[src/rtl/alu_mul_sequencer_pkg.sv]
// Shared ALU definitions: opcode constants and data width, used by the
// existing ALU and by the multiply sequencer.
package alu_mul_sequencer_pkg;

  localparam int unsigned ALU_W = 32;

  localparam logic [2:0] ALU_OP_ADD = 3'b000;
  localparam logic [2:0] ALU_OP_SUB = 3'b001;
  localparam logic [2:0] ALU_OP_LSR = 3'b010;  // left shift
  localparam logic [2:0] ALU_OP_RSR = 3'b011;  // right shift

  typedef logic [ALU_W-1:0] word_t;

endpackage

[src/rtl/alu_mul_sequencer_if.sv]
// Operand/product handshake bundle for the multiply sequencer.
interface alu_mul_sequencer_if;
  import alu_mul_sequencer_pkg::*;

  logic  in_valid;
  logic  in_ready;
  word_t a;
  word_t b;
  logic  out_valid;
  logic  out_ready;
  word_t product;
  logic  busy;

  modport master (
    output in_valid, a, b, out_ready,
    input  in_ready, out_valid, product, busy
  );

  modport slave (
    input  in_valid, a, b, out_ready,
    output in_ready, out_valid, product, busy
  );
endinterface

[src/rtl/alu_mul_sequencer_alu.sv]
// Shared combinational ALU: add, subtract, left shift, right shift.
module alu_mul_sequencer_alu
  import alu_mul_sequencer_pkg::*;
(
  input  logic [2:0] i_op,
  input  word_t      i_in0,
  input  word_t      i_in1,
  output word_t      o_out
);

  // Pure combinational operation select; unknown opcodes yield zero.
  always_comb begin
    o_out = '0;
    case (i_op)
      ALU_OP_ADD: o_out = i_in0 + i_in1;
      ALU_OP_SUB: o_out = i_in0 - i_in1;
      ALU_OP_LSR: o_out = i_in0 << i_in1;
      ALU_OP_RSR: o_out = i_in0 >> i_in1;
      default:    o_out = '0;
    endcase
  end

endmodule

[src/rtl/alu_mul_sequencer.sv]
// Shift-and-add 32-bit unsigned multiplier that sequences the shared ALU
// across cycles (ADD for accumulate, LSR for multiplicand doubling).
module alu_mul_sequencer
  import alu_mul_sequencer_pkg::*;
#(
  parameter bit EARLY_EXIT = 1'b1
) (
  input logic               clk,
  input logic               reset_n,
  alu_mul_sequencer_if.slave bus
);

  typedef enum logic [2:0] {
    S_IDLE,
    S_EVAL,
    S_ADD,
    S_SHIFT,
    S_DONE
  } state_t;

  state_t     r_state;
  word_t      r_acc;
  word_t      r_mcand;
  word_t      r_mplier;
  logic [5:0] r_cnt;
  logic       r_in_ready;
  logic       r_out_valid;
  word_t      r_product;
  logic       r_busy;

  logic [2:0] w_alu_op;
  word_t      w_alu_in0;
  word_t      w_alu_in1;
  word_t      w_alu_out;
  logic       w_done_cond;

  assign w_done_cond = EARLY_EXIT ? (r_mplier == '0) : (r_cnt == 6'd32);

  // ALU operand/op mux: doubling of mcand in SHIFT, accumulate otherwise.
  always_comb begin
    w_alu_op  = ALU_OP_ADD;
    w_alu_in0 = r_acc;
    w_alu_in1 = r_mcand;
    if (r_state == S_SHIFT) begin
      w_alu_op  = ALU_OP_LSR;
      w_alu_in0 = r_mcand;
      w_alu_in1 = 32'd1;
    end
  end

  alu_mul_sequencer_alu u_alu (
    .i_op  (w_alu_op),
    .i_in0 (w_alu_in0),
    .i_in1 (w_alu_in1),
    .o_out (w_alu_out)
  );

  // Sequencer FSM; outputs are registered and updated on each transition.
  always_ff @(posedge clk) begin
    if (!reset_n) begin
      r_state     <= S_IDLE;
      r_acc       <= '0;
      r_mcand     <= '0;
      r_mplier    <= '0;
      r_cnt       <= '0;
      r_in_ready  <= 1'b1;
      r_out_valid <= 1'b0;
      r_product   <= '0;
      r_busy      <= 1'b0;
    end else begin
      case (r_state)
        S_IDLE: begin
          if (bus.in_valid) begin
            r_acc      <= '0;
            r_mcand    <= bus.a;
            r_mplier   <= bus.b;
            r_cnt      <= '0;
            r_in_ready <= 1'b0;
            r_busy     <= 1'b1;
            r_state    <= S_EVAL;
          end
        end
        S_EVAL: begin
          if (w_done_cond) begin
            r_out_valid <= 1'b1;
            r_product   <= r_acc;
            r_state     <= S_DONE;
          end else if (r_mplier[0]) begin
            r_state <= S_ADD;
          end else begin
            r_state <= S_SHIFT;
          end
        end
        S_ADD: begin
          r_acc   <= w_alu_out;
          r_state <= S_SHIFT;
        end
        S_SHIFT: begin
          r_mcand  <= w_alu_out;
          r_mplier <= r_mplier >> 1;
          r_cnt    <= r_cnt + 6'd1;
          r_state  <= S_EVAL;
        end
        S_DONE: begin
          if (bus.out_ready) begin
            r_out_valid <= 1'b0;
            r_product   <= '0;
            r_busy      <= 1'b0;
            r_in_ready  <= 1'b1;
            r_state     <= S_IDLE;
          end
        end
        default: r_state <= S_IDLE;
      endcase
    end
  end

  assign bus.in_ready  = r_in_ready;
  assign bus.out_valid = r_out_valid;
  assign bus.product   = r_product;
  assign bus.busy      = r_busy;

endmodule

[src/flat_wrapper.sv]
// flat-port wrapper written by rule: the top's interface ports become plain ports
module alu_mul_sequencer_flat import alu_mul_sequencer_pkg::*;
#(
  parameter bit EARLY_EXIT = 1'b1
)
  (clk, reset_n, bus_in_valid, bus_a, bus_b, bus_out_ready, bus_in_ready, bus_out_valid, bus_product, bus_busy);
  alu_mul_sequencer_if bus_i ();
  input logic clk;
  input logic reset_n;
  input wire logic [$bits(bus_i.in_valid)-1:0] bus_in_valid;
  input wire logic [$bits(bus_i.a)-1:0] bus_a;
  input wire logic [$bits(bus_i.b)-1:0] bus_b;
  input wire logic [$bits(bus_i.out_ready)-1:0] bus_out_ready;
  output wire logic [$bits(bus_i.in_ready)-1:0] bus_in_ready;
  output wire logic [$bits(bus_i.out_valid)-1:0] bus_out_valid;
  output wire logic [$bits(bus_i.product)-1:0] bus_product;
  output wire logic [$bits(bus_i.busy)-1:0] bus_busy;
  assign bus_i.in_valid = bus_in_valid;
  assign bus_i.a = bus_a;
  assign bus_i.b = bus_b;
  assign bus_i.out_ready = bus_out_ready;
  assign bus_in_ready = bus_i.in_ready;
  assign bus_out_valid = bus_i.out_valid;
  assign bus_product = bus_i.product;
  assign bus_busy = bus_i.busy;
  alu_mul_sequencer #(.EARLY_EXIT(EARLY_EXIT)) u_core (.clk(clk), .reset_n(reset_n), .bus(bus_i));
endmodule
[config.mk]
export PLATFORM = asap7
export DESIGN_NAME = alu_mul_sequencer_flat
export DESIGN_NICKNAME = d
export VERILOG_FILES = /design/src/rtl/alu_mul_sequencer_pkg.sv /design/src/rtl/alu_mul_sequencer_if.sv /design/src/rtl/alu_mul_sequencer_alu.sv /design/src/rtl/alu_mul_sequencer.sv /design/src/flat_wrapper.sv
export SDC_FILE = /design/constraint.sdc
export NUM_CORES = 1
export LEC_CHECK = 0
export BUFFER_PORTS_ARGS = -buffer_cell BUFx2_ASAP7_75t_R
export CORE_UTILIZATION = 55
export CORNER = TC
export DETAILED_ROUTE_END_ITERATION = 6
export PLACE_DENSITY = 0.77
export SLEW_MARGIN = 40
export SYNTH_ARGS = -nofsm -noshare
export SYNTH_HDL_FRONTEND = slang
export SYNTH_HIERARCHICAL = 1
export SYNTH_MINIMUM_KEEP_SIZE = 0
export SYNTH_SLANG_ARGS = --single-unit
[constraint.sdc]
# times in ps, capacitances in fF
create_clock -name clk -period 764 [get_ports clk]
set_input_delay 76.4 -clock clk [delete_from_list [all_inputs] [get_ports clk]]
set_output_delay 76.4 -clock clk [all_outputs]
set_load 5 [all_outputs]
==> flow_summary.toml, run 1 <==
[placement]
post-place-cells = 2123
placed_area_sq_um = 224
port_buffers = 102
hpwl_um = 4420
place_congestion = 0.648

[power_and_ir_drop]
power_switching_w = 0.000464
combPwrFrac_pct = 57.1
clock_power_share_pct = 22.1
power_w = 0.00117
max-vdd-ir-drop_mv = 2.27
seqPwrFrac_pct = 20.9
p_per_area_nw_per_um2 = 5010
swShare_pct = 39.7
p_leak_nw = 239
internal_power_w = 0.000703

[timing]
worst_pin_slew_ps = 168
hold_ws_ps = 25.0
final_hold_viol_count = 0
slew_headroom_pct = 47.4
finalMaxSlewViolations = 0
period_share_pct = 97.5
layout_min_cycle_time_ps = 745
setup_tns_ps = 0
skew_ps = 7.97
fmax_mhz = 1340
setup_viol = 0
rsz0062_at_grt = "no"

[logic_synthesis]
ys_ff_latch = 134
synth_cell_types = 49
synthCells = 2007
netlist_top_cells_count = "INVx1, OA21x2, AND2x2"
ys_async_sr_fraction_pct = 0
yosys.area.top_type = "DFFHQNx1"
synth_area_leaders = "DFFHQNx1, OA21x2, AND2x2"
ys.flop_type = "DFFHQNx1"
yosysMostFrequentCell = "INVx1"
netlist_area_sq_um = 222
yosysWarnings = 34
syn_area_per_cell_sq_um = 0.110
synth_top_cell_area_share_pct = 17.6
yosysSeqAreaShare_pct = 17.6

[setup_path]
required_ps = 843
path_max_fanout = 67
endpoint_kind = "flop"
cpPeakStageDelay_ps = 68
crit_type = "reg2reg"
startpoint_type = "flop"
critPathSlowestCell = "DFFHQNx1"
crit_chain = "OR3x2 -> BUFx4f -> NAND2x1 -> BUFx8 -> INVx1 -> BUFx4 -> AO32x1 -> OA33x2 -> AO32x1 -> OA31x2 -> OAI21x1 -> AND2x2 -> AO21x1 -> AO221x1 -> XNOR2x2 -> AO21x1 -> OA22x2 -> OA211x2"
crit_arrival_ps = 823

[clock_network]
cts_tree = "done"
root_buffer = "BUFx4"
numCtsBuffers = 17
cts_sinks = 134
cts_buffer_depth = 2
clock_latency_ps = 88
clk_pin_slew_worst_paths_ps = 16
ctsHtreeMaxLevel = 4
hold_buffers = 0

[floorplanning]
start_util_pct = 55.4
rows = 74
die_area_sq_um = 487
io_pins = 103
die_x_um = 22.1
die_h_um = 22.1
core_area_sq_um = 400

[drt]
drcViolationCount = 0
first_pass_iters = 4
via_count = 19400
first_iter_violations = 650
routed_wl_um = 5880
via_per_inst = 8.96
drtAntennaViolNets = 0
avgRoutedWirePerCell_um = 2.71

[status]
status = "finished, final reports clean"

[global_routing]
grt_start_max_net_pins = 103
m4_usage_pct = 3.56
first_global_vias = 16400
grt_pass1_wl_um = 8790
gr-usage-all-layers_pct = 14.0
grtUsagem3_pct = 28.7
grt.busiest_layer = "M2"
grtUsagem2_pct = 32.5
grt_overflow = 0

[layout]
fin_nets = 2074
drive_gt1_share_pct = 39.3
stdcell_area_sq_um = 233
num_antenna_cells = 0
area_growth_pct = 5.18
fin_cells = 2166

[run]
maxCapViolCount = 0

[min_path]
hold_path_class = "in2reg"
-- timing repair --
action / in CTS / in global routing
endpoints found under the setup margin: 0 / 1
setup buffers: 0 / 0
resized for setup: 0 / 4
-- critical path: cells and delay by family, from the launching register on --
family / cells / cell delay (ps)
and+or+nand+nor: 3 / 115
DFF: 1 / 68
buffers and inverters: 4 / 160
xor gates and xnor gates: 1 / 35
AOI/OAI and AO/OA: 10 / 319
-- flip-flops by register name (all words and copies together) (netlist names) --
| signal | cells |
|---|---|
| u_core/bus.in_ready | 1 |
| u_core/r_mcand | 32 |
| u_core/bus.product | 32 |
| u_core/r_acc | 32 |
| u_core/r_mplier | 32 |
| u_core/bus.busy | 1 |
| u_core/r_state | 3 |
| u_core/bus.out_valid | 1 |
-- metal layers --
layer | wire length, um | vias up
M2 | 1980 | 10300
M5 | 210 | 6
M1 | - | 7139
M6 | 1 | 0
M7 | 0 | -
M4 | 793 | 216
M3 | 2900 | 1733
-- area by class of cell --
class | count | area (sq um)
fillers | 2072 | 167
tie cells | 8 | 0.350
well taps | 148 | 4.32
repair buffers | 152 | 14.7
flip-flops and latches | 134 | 39.1
multi-input cells | 1525 | 161
clock inverters | 7 | 0.948
clock buffers | 25 | 5.70
inverters | 167 | 7.38
-- worst paths after layout --
kind	slack, ps	endpoint	cells after the start	start
setup / recovery	19	u_core/r_mcand[27]	18	u_core/r_state[0]
hold / removal	25	u_core/r_state[2]	3	bus_out_ready
setup reg to reg	19	u_core/r_mcand[27]	18	u_core/r_state[0]
hold reg to reg	66	u_core/bus.in_ready	2	u_core/bus.in_ready
-- power groups by stage --
| stage | Clock [W] | Combinational [W] | Sequential [W] |
|---|---|---|---|
| after detailed placement | 0 | 0.000645 | 0.000250 |
| after global placement | 0 | 0.000635 | 0.000250 |
| after CTS | 0.000258 | 0.000647 | 0.000244 |
| final | 0.000258 | 0.000666 | 0.000244 |
| after global routing | 0.000265 | 0.000685 | 0.000244 |
| after floorplan | 0 | 0.000589 | 0.000249 |
-- metrics by stage --
| stage | util [%] | worst slack [ps] |
|---|---|---|
| after floorplan | - | 70.9 |
| after global placement | 55.5 | 25.9 |
| after detailed placement | 55.9 | 17.7 |
| after CTS | 57.5 | 12.1 |
| after global routing | 58.2 | 8.43 |
| final | 58.2 | 19.1 |
-- cells in the final DEF (no fill, tap or decap), drive strengths merged, types with 8 or more instances in the layout --
cell type  instances
AND2             162
AND3             132
AND4              47
AO21             185
AO22              95
AO221             22
AO32              28
AOI21             39
AOI211             9
BUF              177
DFFHQN           134
INV              173
MAJ               18
NAND2            102
NOR2             122
NOR3              11
OA21             163
OA211             79
OA22              10
OA31               8
OAI21             35
OR2               44
OR3               73
OR4               21
OR5                9
TIELO              8
XNOR2             50
XOR2              24
-- cell families (layout without fill, tap and decap cells) --
logic type	after synthesis	in the layout	synth area share, %
fa+ha+maj	19	19	1.16
buf+inv	347	351	9.84
simple gates	733	733	30.1
xor+xnor	74	74	5.38
compound gates	699	699	35.8
flops	134	134	17.6
other cells	1	8	0.0197
Note: power is estimated with default switching activity, not from simulation.
==> run 2: changes to the inputs <==
--- a/config.mk
+++ b/config.mk
@@ -9,10 +9,8 @@
 export CORE_UTILIZATION = 55
 export CORNER = TC
 export DETAILED_ROUTE_END_ITERATION = 6
-export PLACE_DENSITY = 0.77
+export PLACE_DENSITY = 0.78
 export SLEW_MARGIN = 40
 export SYNTH_ARGS = -nofsm -noshare
 export SYNTH_HDL_FRONTEND = slang
-export SYNTH_HIERARCHICAL = 1
-export SYNTH_MINIMUM_KEEP_SIZE = 0
 export SYNTH_SLANG_ARGS = --single-unit
==> run 2 against run 1 <==
  * Combinational power down 37%
  * Final cell count down 31%
  * First-iteration DRC count down 38%
  * Non-clock buffer count down 25
  * Largest power group unchanged
  * Total power down 22%
  * Via count down 38%
  * Register-to-register slack better by 120 ps
  * Critical path depth unchanged
  * Wire length down 44%
  * Sequential share of layout area up 6.1 points
  * Hold slack better by 1.9 ps
  * Utilization up 2.2 points
==> flow_summary.toml, run 2 <==
[setup_path]
ff2ff_setup_slack_ps = 136
path_max_fanout = 24
crit_type = "reg2reg"
cpPeakStageDelay_ps = 69
required_ps = 833
cp-startpoint = "u_core.r_state[2]"
r2r_start = "u_core.r_state[2]"
critPathSlowestCell = "DFFHQNx1"
endpoint = "u_core.r_acc[29]"
endpoint_kind = "flop"
crit_path_frequent_cell = "OA21x2"
crit_chain = "AND3x1 -> BUFx3 -> NAND2x1 -> OA21x2 -> FAx1 -> INVx1 -> FAx1 -> AND2x2 -> MAJx2 -> OA33x2 -> AO221x1 -> OA211x2 -> OA211x2 -> AND2x2 -> OA21x2 -> OA21x2 -> XNOR2x2 -> OAI22x1"
r2r-end = "u_core.r_acc[29]"
crit_arrival_ps = 697
startpoint_type = "flop"
rr_worst_depth = 18

[timing]
rsz0062_at_grt = "no"
hold_ws_ps = 26.9
finalMaxSlewViolations = 0
skew_ps = 6.38
fmax_mhz = 1590
setup_tns_ps = 0
slew_headroom_pct = 44.5
setup_viol = 0
period_share_pct = 82.3
worst_pin_slew_ps = 178
layout_min_cycle_time_ps = 628
final_hold_viol_count = 0

[clock_network]
root_buffer = "BUFx4"
cts_setup_buffers = 0
cts_sinks = 134
ctsHtreeMaxLevel = 4
numCtsBuffers = 17
cts_buffer_depth = 2
hold_buffers = 0
clk_pin_slew_worst_paths_ps = 18
clock_latency_ps = 87
post_cts_resize_count = 0
cts_tree = "done"

[logic_synthesis]
ys.flop_type = "DFFHQNx1"
synth_cell_types = 46
ys_async_sr_fraction_pct = 0
netlist_area_sq_um = 158
synth_nets = 1393
synth_top_cell_area_share_pct = 24.7
yosysMostFrequentCell = "DFFHQNx1"
synth_area_leaders = "DFFHQNx1, AO21x1, XNOR2x2"
ys_ff_latch = 134
netlist_top_cells_count = "DFFHQNx1, AO21x1, BUFx2"
syn_area_per_cell_sq_um = 0.119
yosys.area.top_type = "DFFHQNx1"
synthCells = 1323
yosysWarnings = 1
yosysSeqAreaShare_pct = 24.7

[global_routing]
grt_start_max_net_pins = 78
grt_pass1_wl_um = 5200
grt.busiest_layer = "M2"
gr-usage-all-layers_pct = 11.0
grtUsagem3_pct = 19.5
grt_overflow = 0
first_global_vias = 10400
grtUsagem2_pct = 28.6
m4_usage_pct = 3.20

[drt]
first_iter_violations = 403
routed_wl_um = 3300
via_per_inst = 8.02
drcViolationCount = 0
via_count = 12000
first_pass_iters = 4
avgRoutedWirePerCell_um = 2.21
drtAntennaViolNets = 0

[power_and_ir_drop]
p_per_area_nw_per_um2 = 5310
p_leak_nw = 166
max-vdd-ir-drop_mv = 1.79

[floorplanning]
die_area_sq_um = 359
start_util_pct = 55.8
io_pins = 103
rows = 62
die_h_um = 18.9
core_area_sq_um = 283
die_x_um = 18.9

[placement]
port_buffers = 102
place_congestion = 0.616
hpwl_um = 2460

[layout]
fin_nets = 1425
register_area_sq_um = 39.1
multi_input_area_sq_um = 106
layout_common_cells = "DFFHQNx1, AO21x1, INVx1, BUFx2"
area_growth_pct = 8.24
fillerInstances = 1509
drive_gt1_share_pct = 38.8
final_common_cell = "DFFHQNx1"
num_antenna_cells = 0

[status]
status = "finished, final reports clean"

[run]
maxCapViolCount = 0

[min_path]
hold_path_class = "in2reg"
[run 2: how the worst min path moves through the flow]
stage          slack, ps              from                      to  cells after the start
2_1_floorplan         62  u_core.r_acc[29]        u_core.r_acc[29]                      1
3_3_place_gp          68  u_core.r_acc[19]  u_core.bus.product[19]                      2
3_5_place_dp          68  u_core.r_acc[30]  u_core.bus.product[30]                      2
4_1_cts               24          bus_a[0]       u_core.r_mcand[0]                      3
5_1_grt               22         bus_b[31]     u_core.r_mplier[31]                      3
6_report              27         bus_b[31]     u_core.r_mplier[31]                      3
[run 2: cell families (layout without fill, tap and decap cells)]
group | count (synthesis) | count (layout) | synth area share [%]
fa+ha+maj | 16 | 16 | 1.42
flops | 134 | 134 | 24.7
compound gates | 396 | 396 | 29.4
simple gates | 486 | 486 | 28.3
buf+inv | 215 | 260 | 8.39
xor+xnor | 76 | 76 | 7.74
[run 2: per-stage QoR]
step	utilization (%)	power, W	cell area, sq um	cells	worst slack (ps)
after global placement	57.1	0.000684	161	1448	149
after detailed placement	58.0	0.000692	164	1458	139
after global routing	60.4	0.000933	171	1492	121
final	60.4	0.000909	171	1492	136
after CTS	60.3	0.000905	171	1490	138
after floorplan	-	0.000659	158	1323	12.6
[run 2: worst max-delay path: cells and delay by family, from the launching register on]
kind / cells / cell delay (ps)
compound gates: 8 / 255
buf+inv: 2 / 63
simple gates: 4 / 114
xor+xnor: 1 / 27
flops: 1 / 69
fa+ha+maj: 3 / 78
[run 2: final cells by class]
cell class | count | share of cell area (%)
inverters | 101 | 2.58
flip-flops and latches | 134 | 22.9
well taps | 124 | 2.11
repair buffers | 127 | 6.78
multi-input cells | 974 | 61.8
clock inverters | 15 | 1.92
clock buffers | 17 | 1.97
[run 2: report_power, final]
| part | leakage, nW | total, W | internal [W] | switching (W) |
|---|---|---|---|---|
| logic | 129 | 0.000419 | 0.000210 | 0.000209 |
| registers | 29.7 | 0.000272 | 0.000239 | 0.0000326 |
| clock network | 7.45 | 0.000218 | 0.000107 | 0.000111 |
[run 2: routing by layer]
| layer | share of wire, % | wire, um |
|---|---|---|
| M5 | 2.4 | 79 |
| M4 | 11 | 375 |
| M6 | 0 | 0 |
| M7 | 0 | 0 |
| M3 | 44 | 1450 |
| M2 | 42 | 1400 |
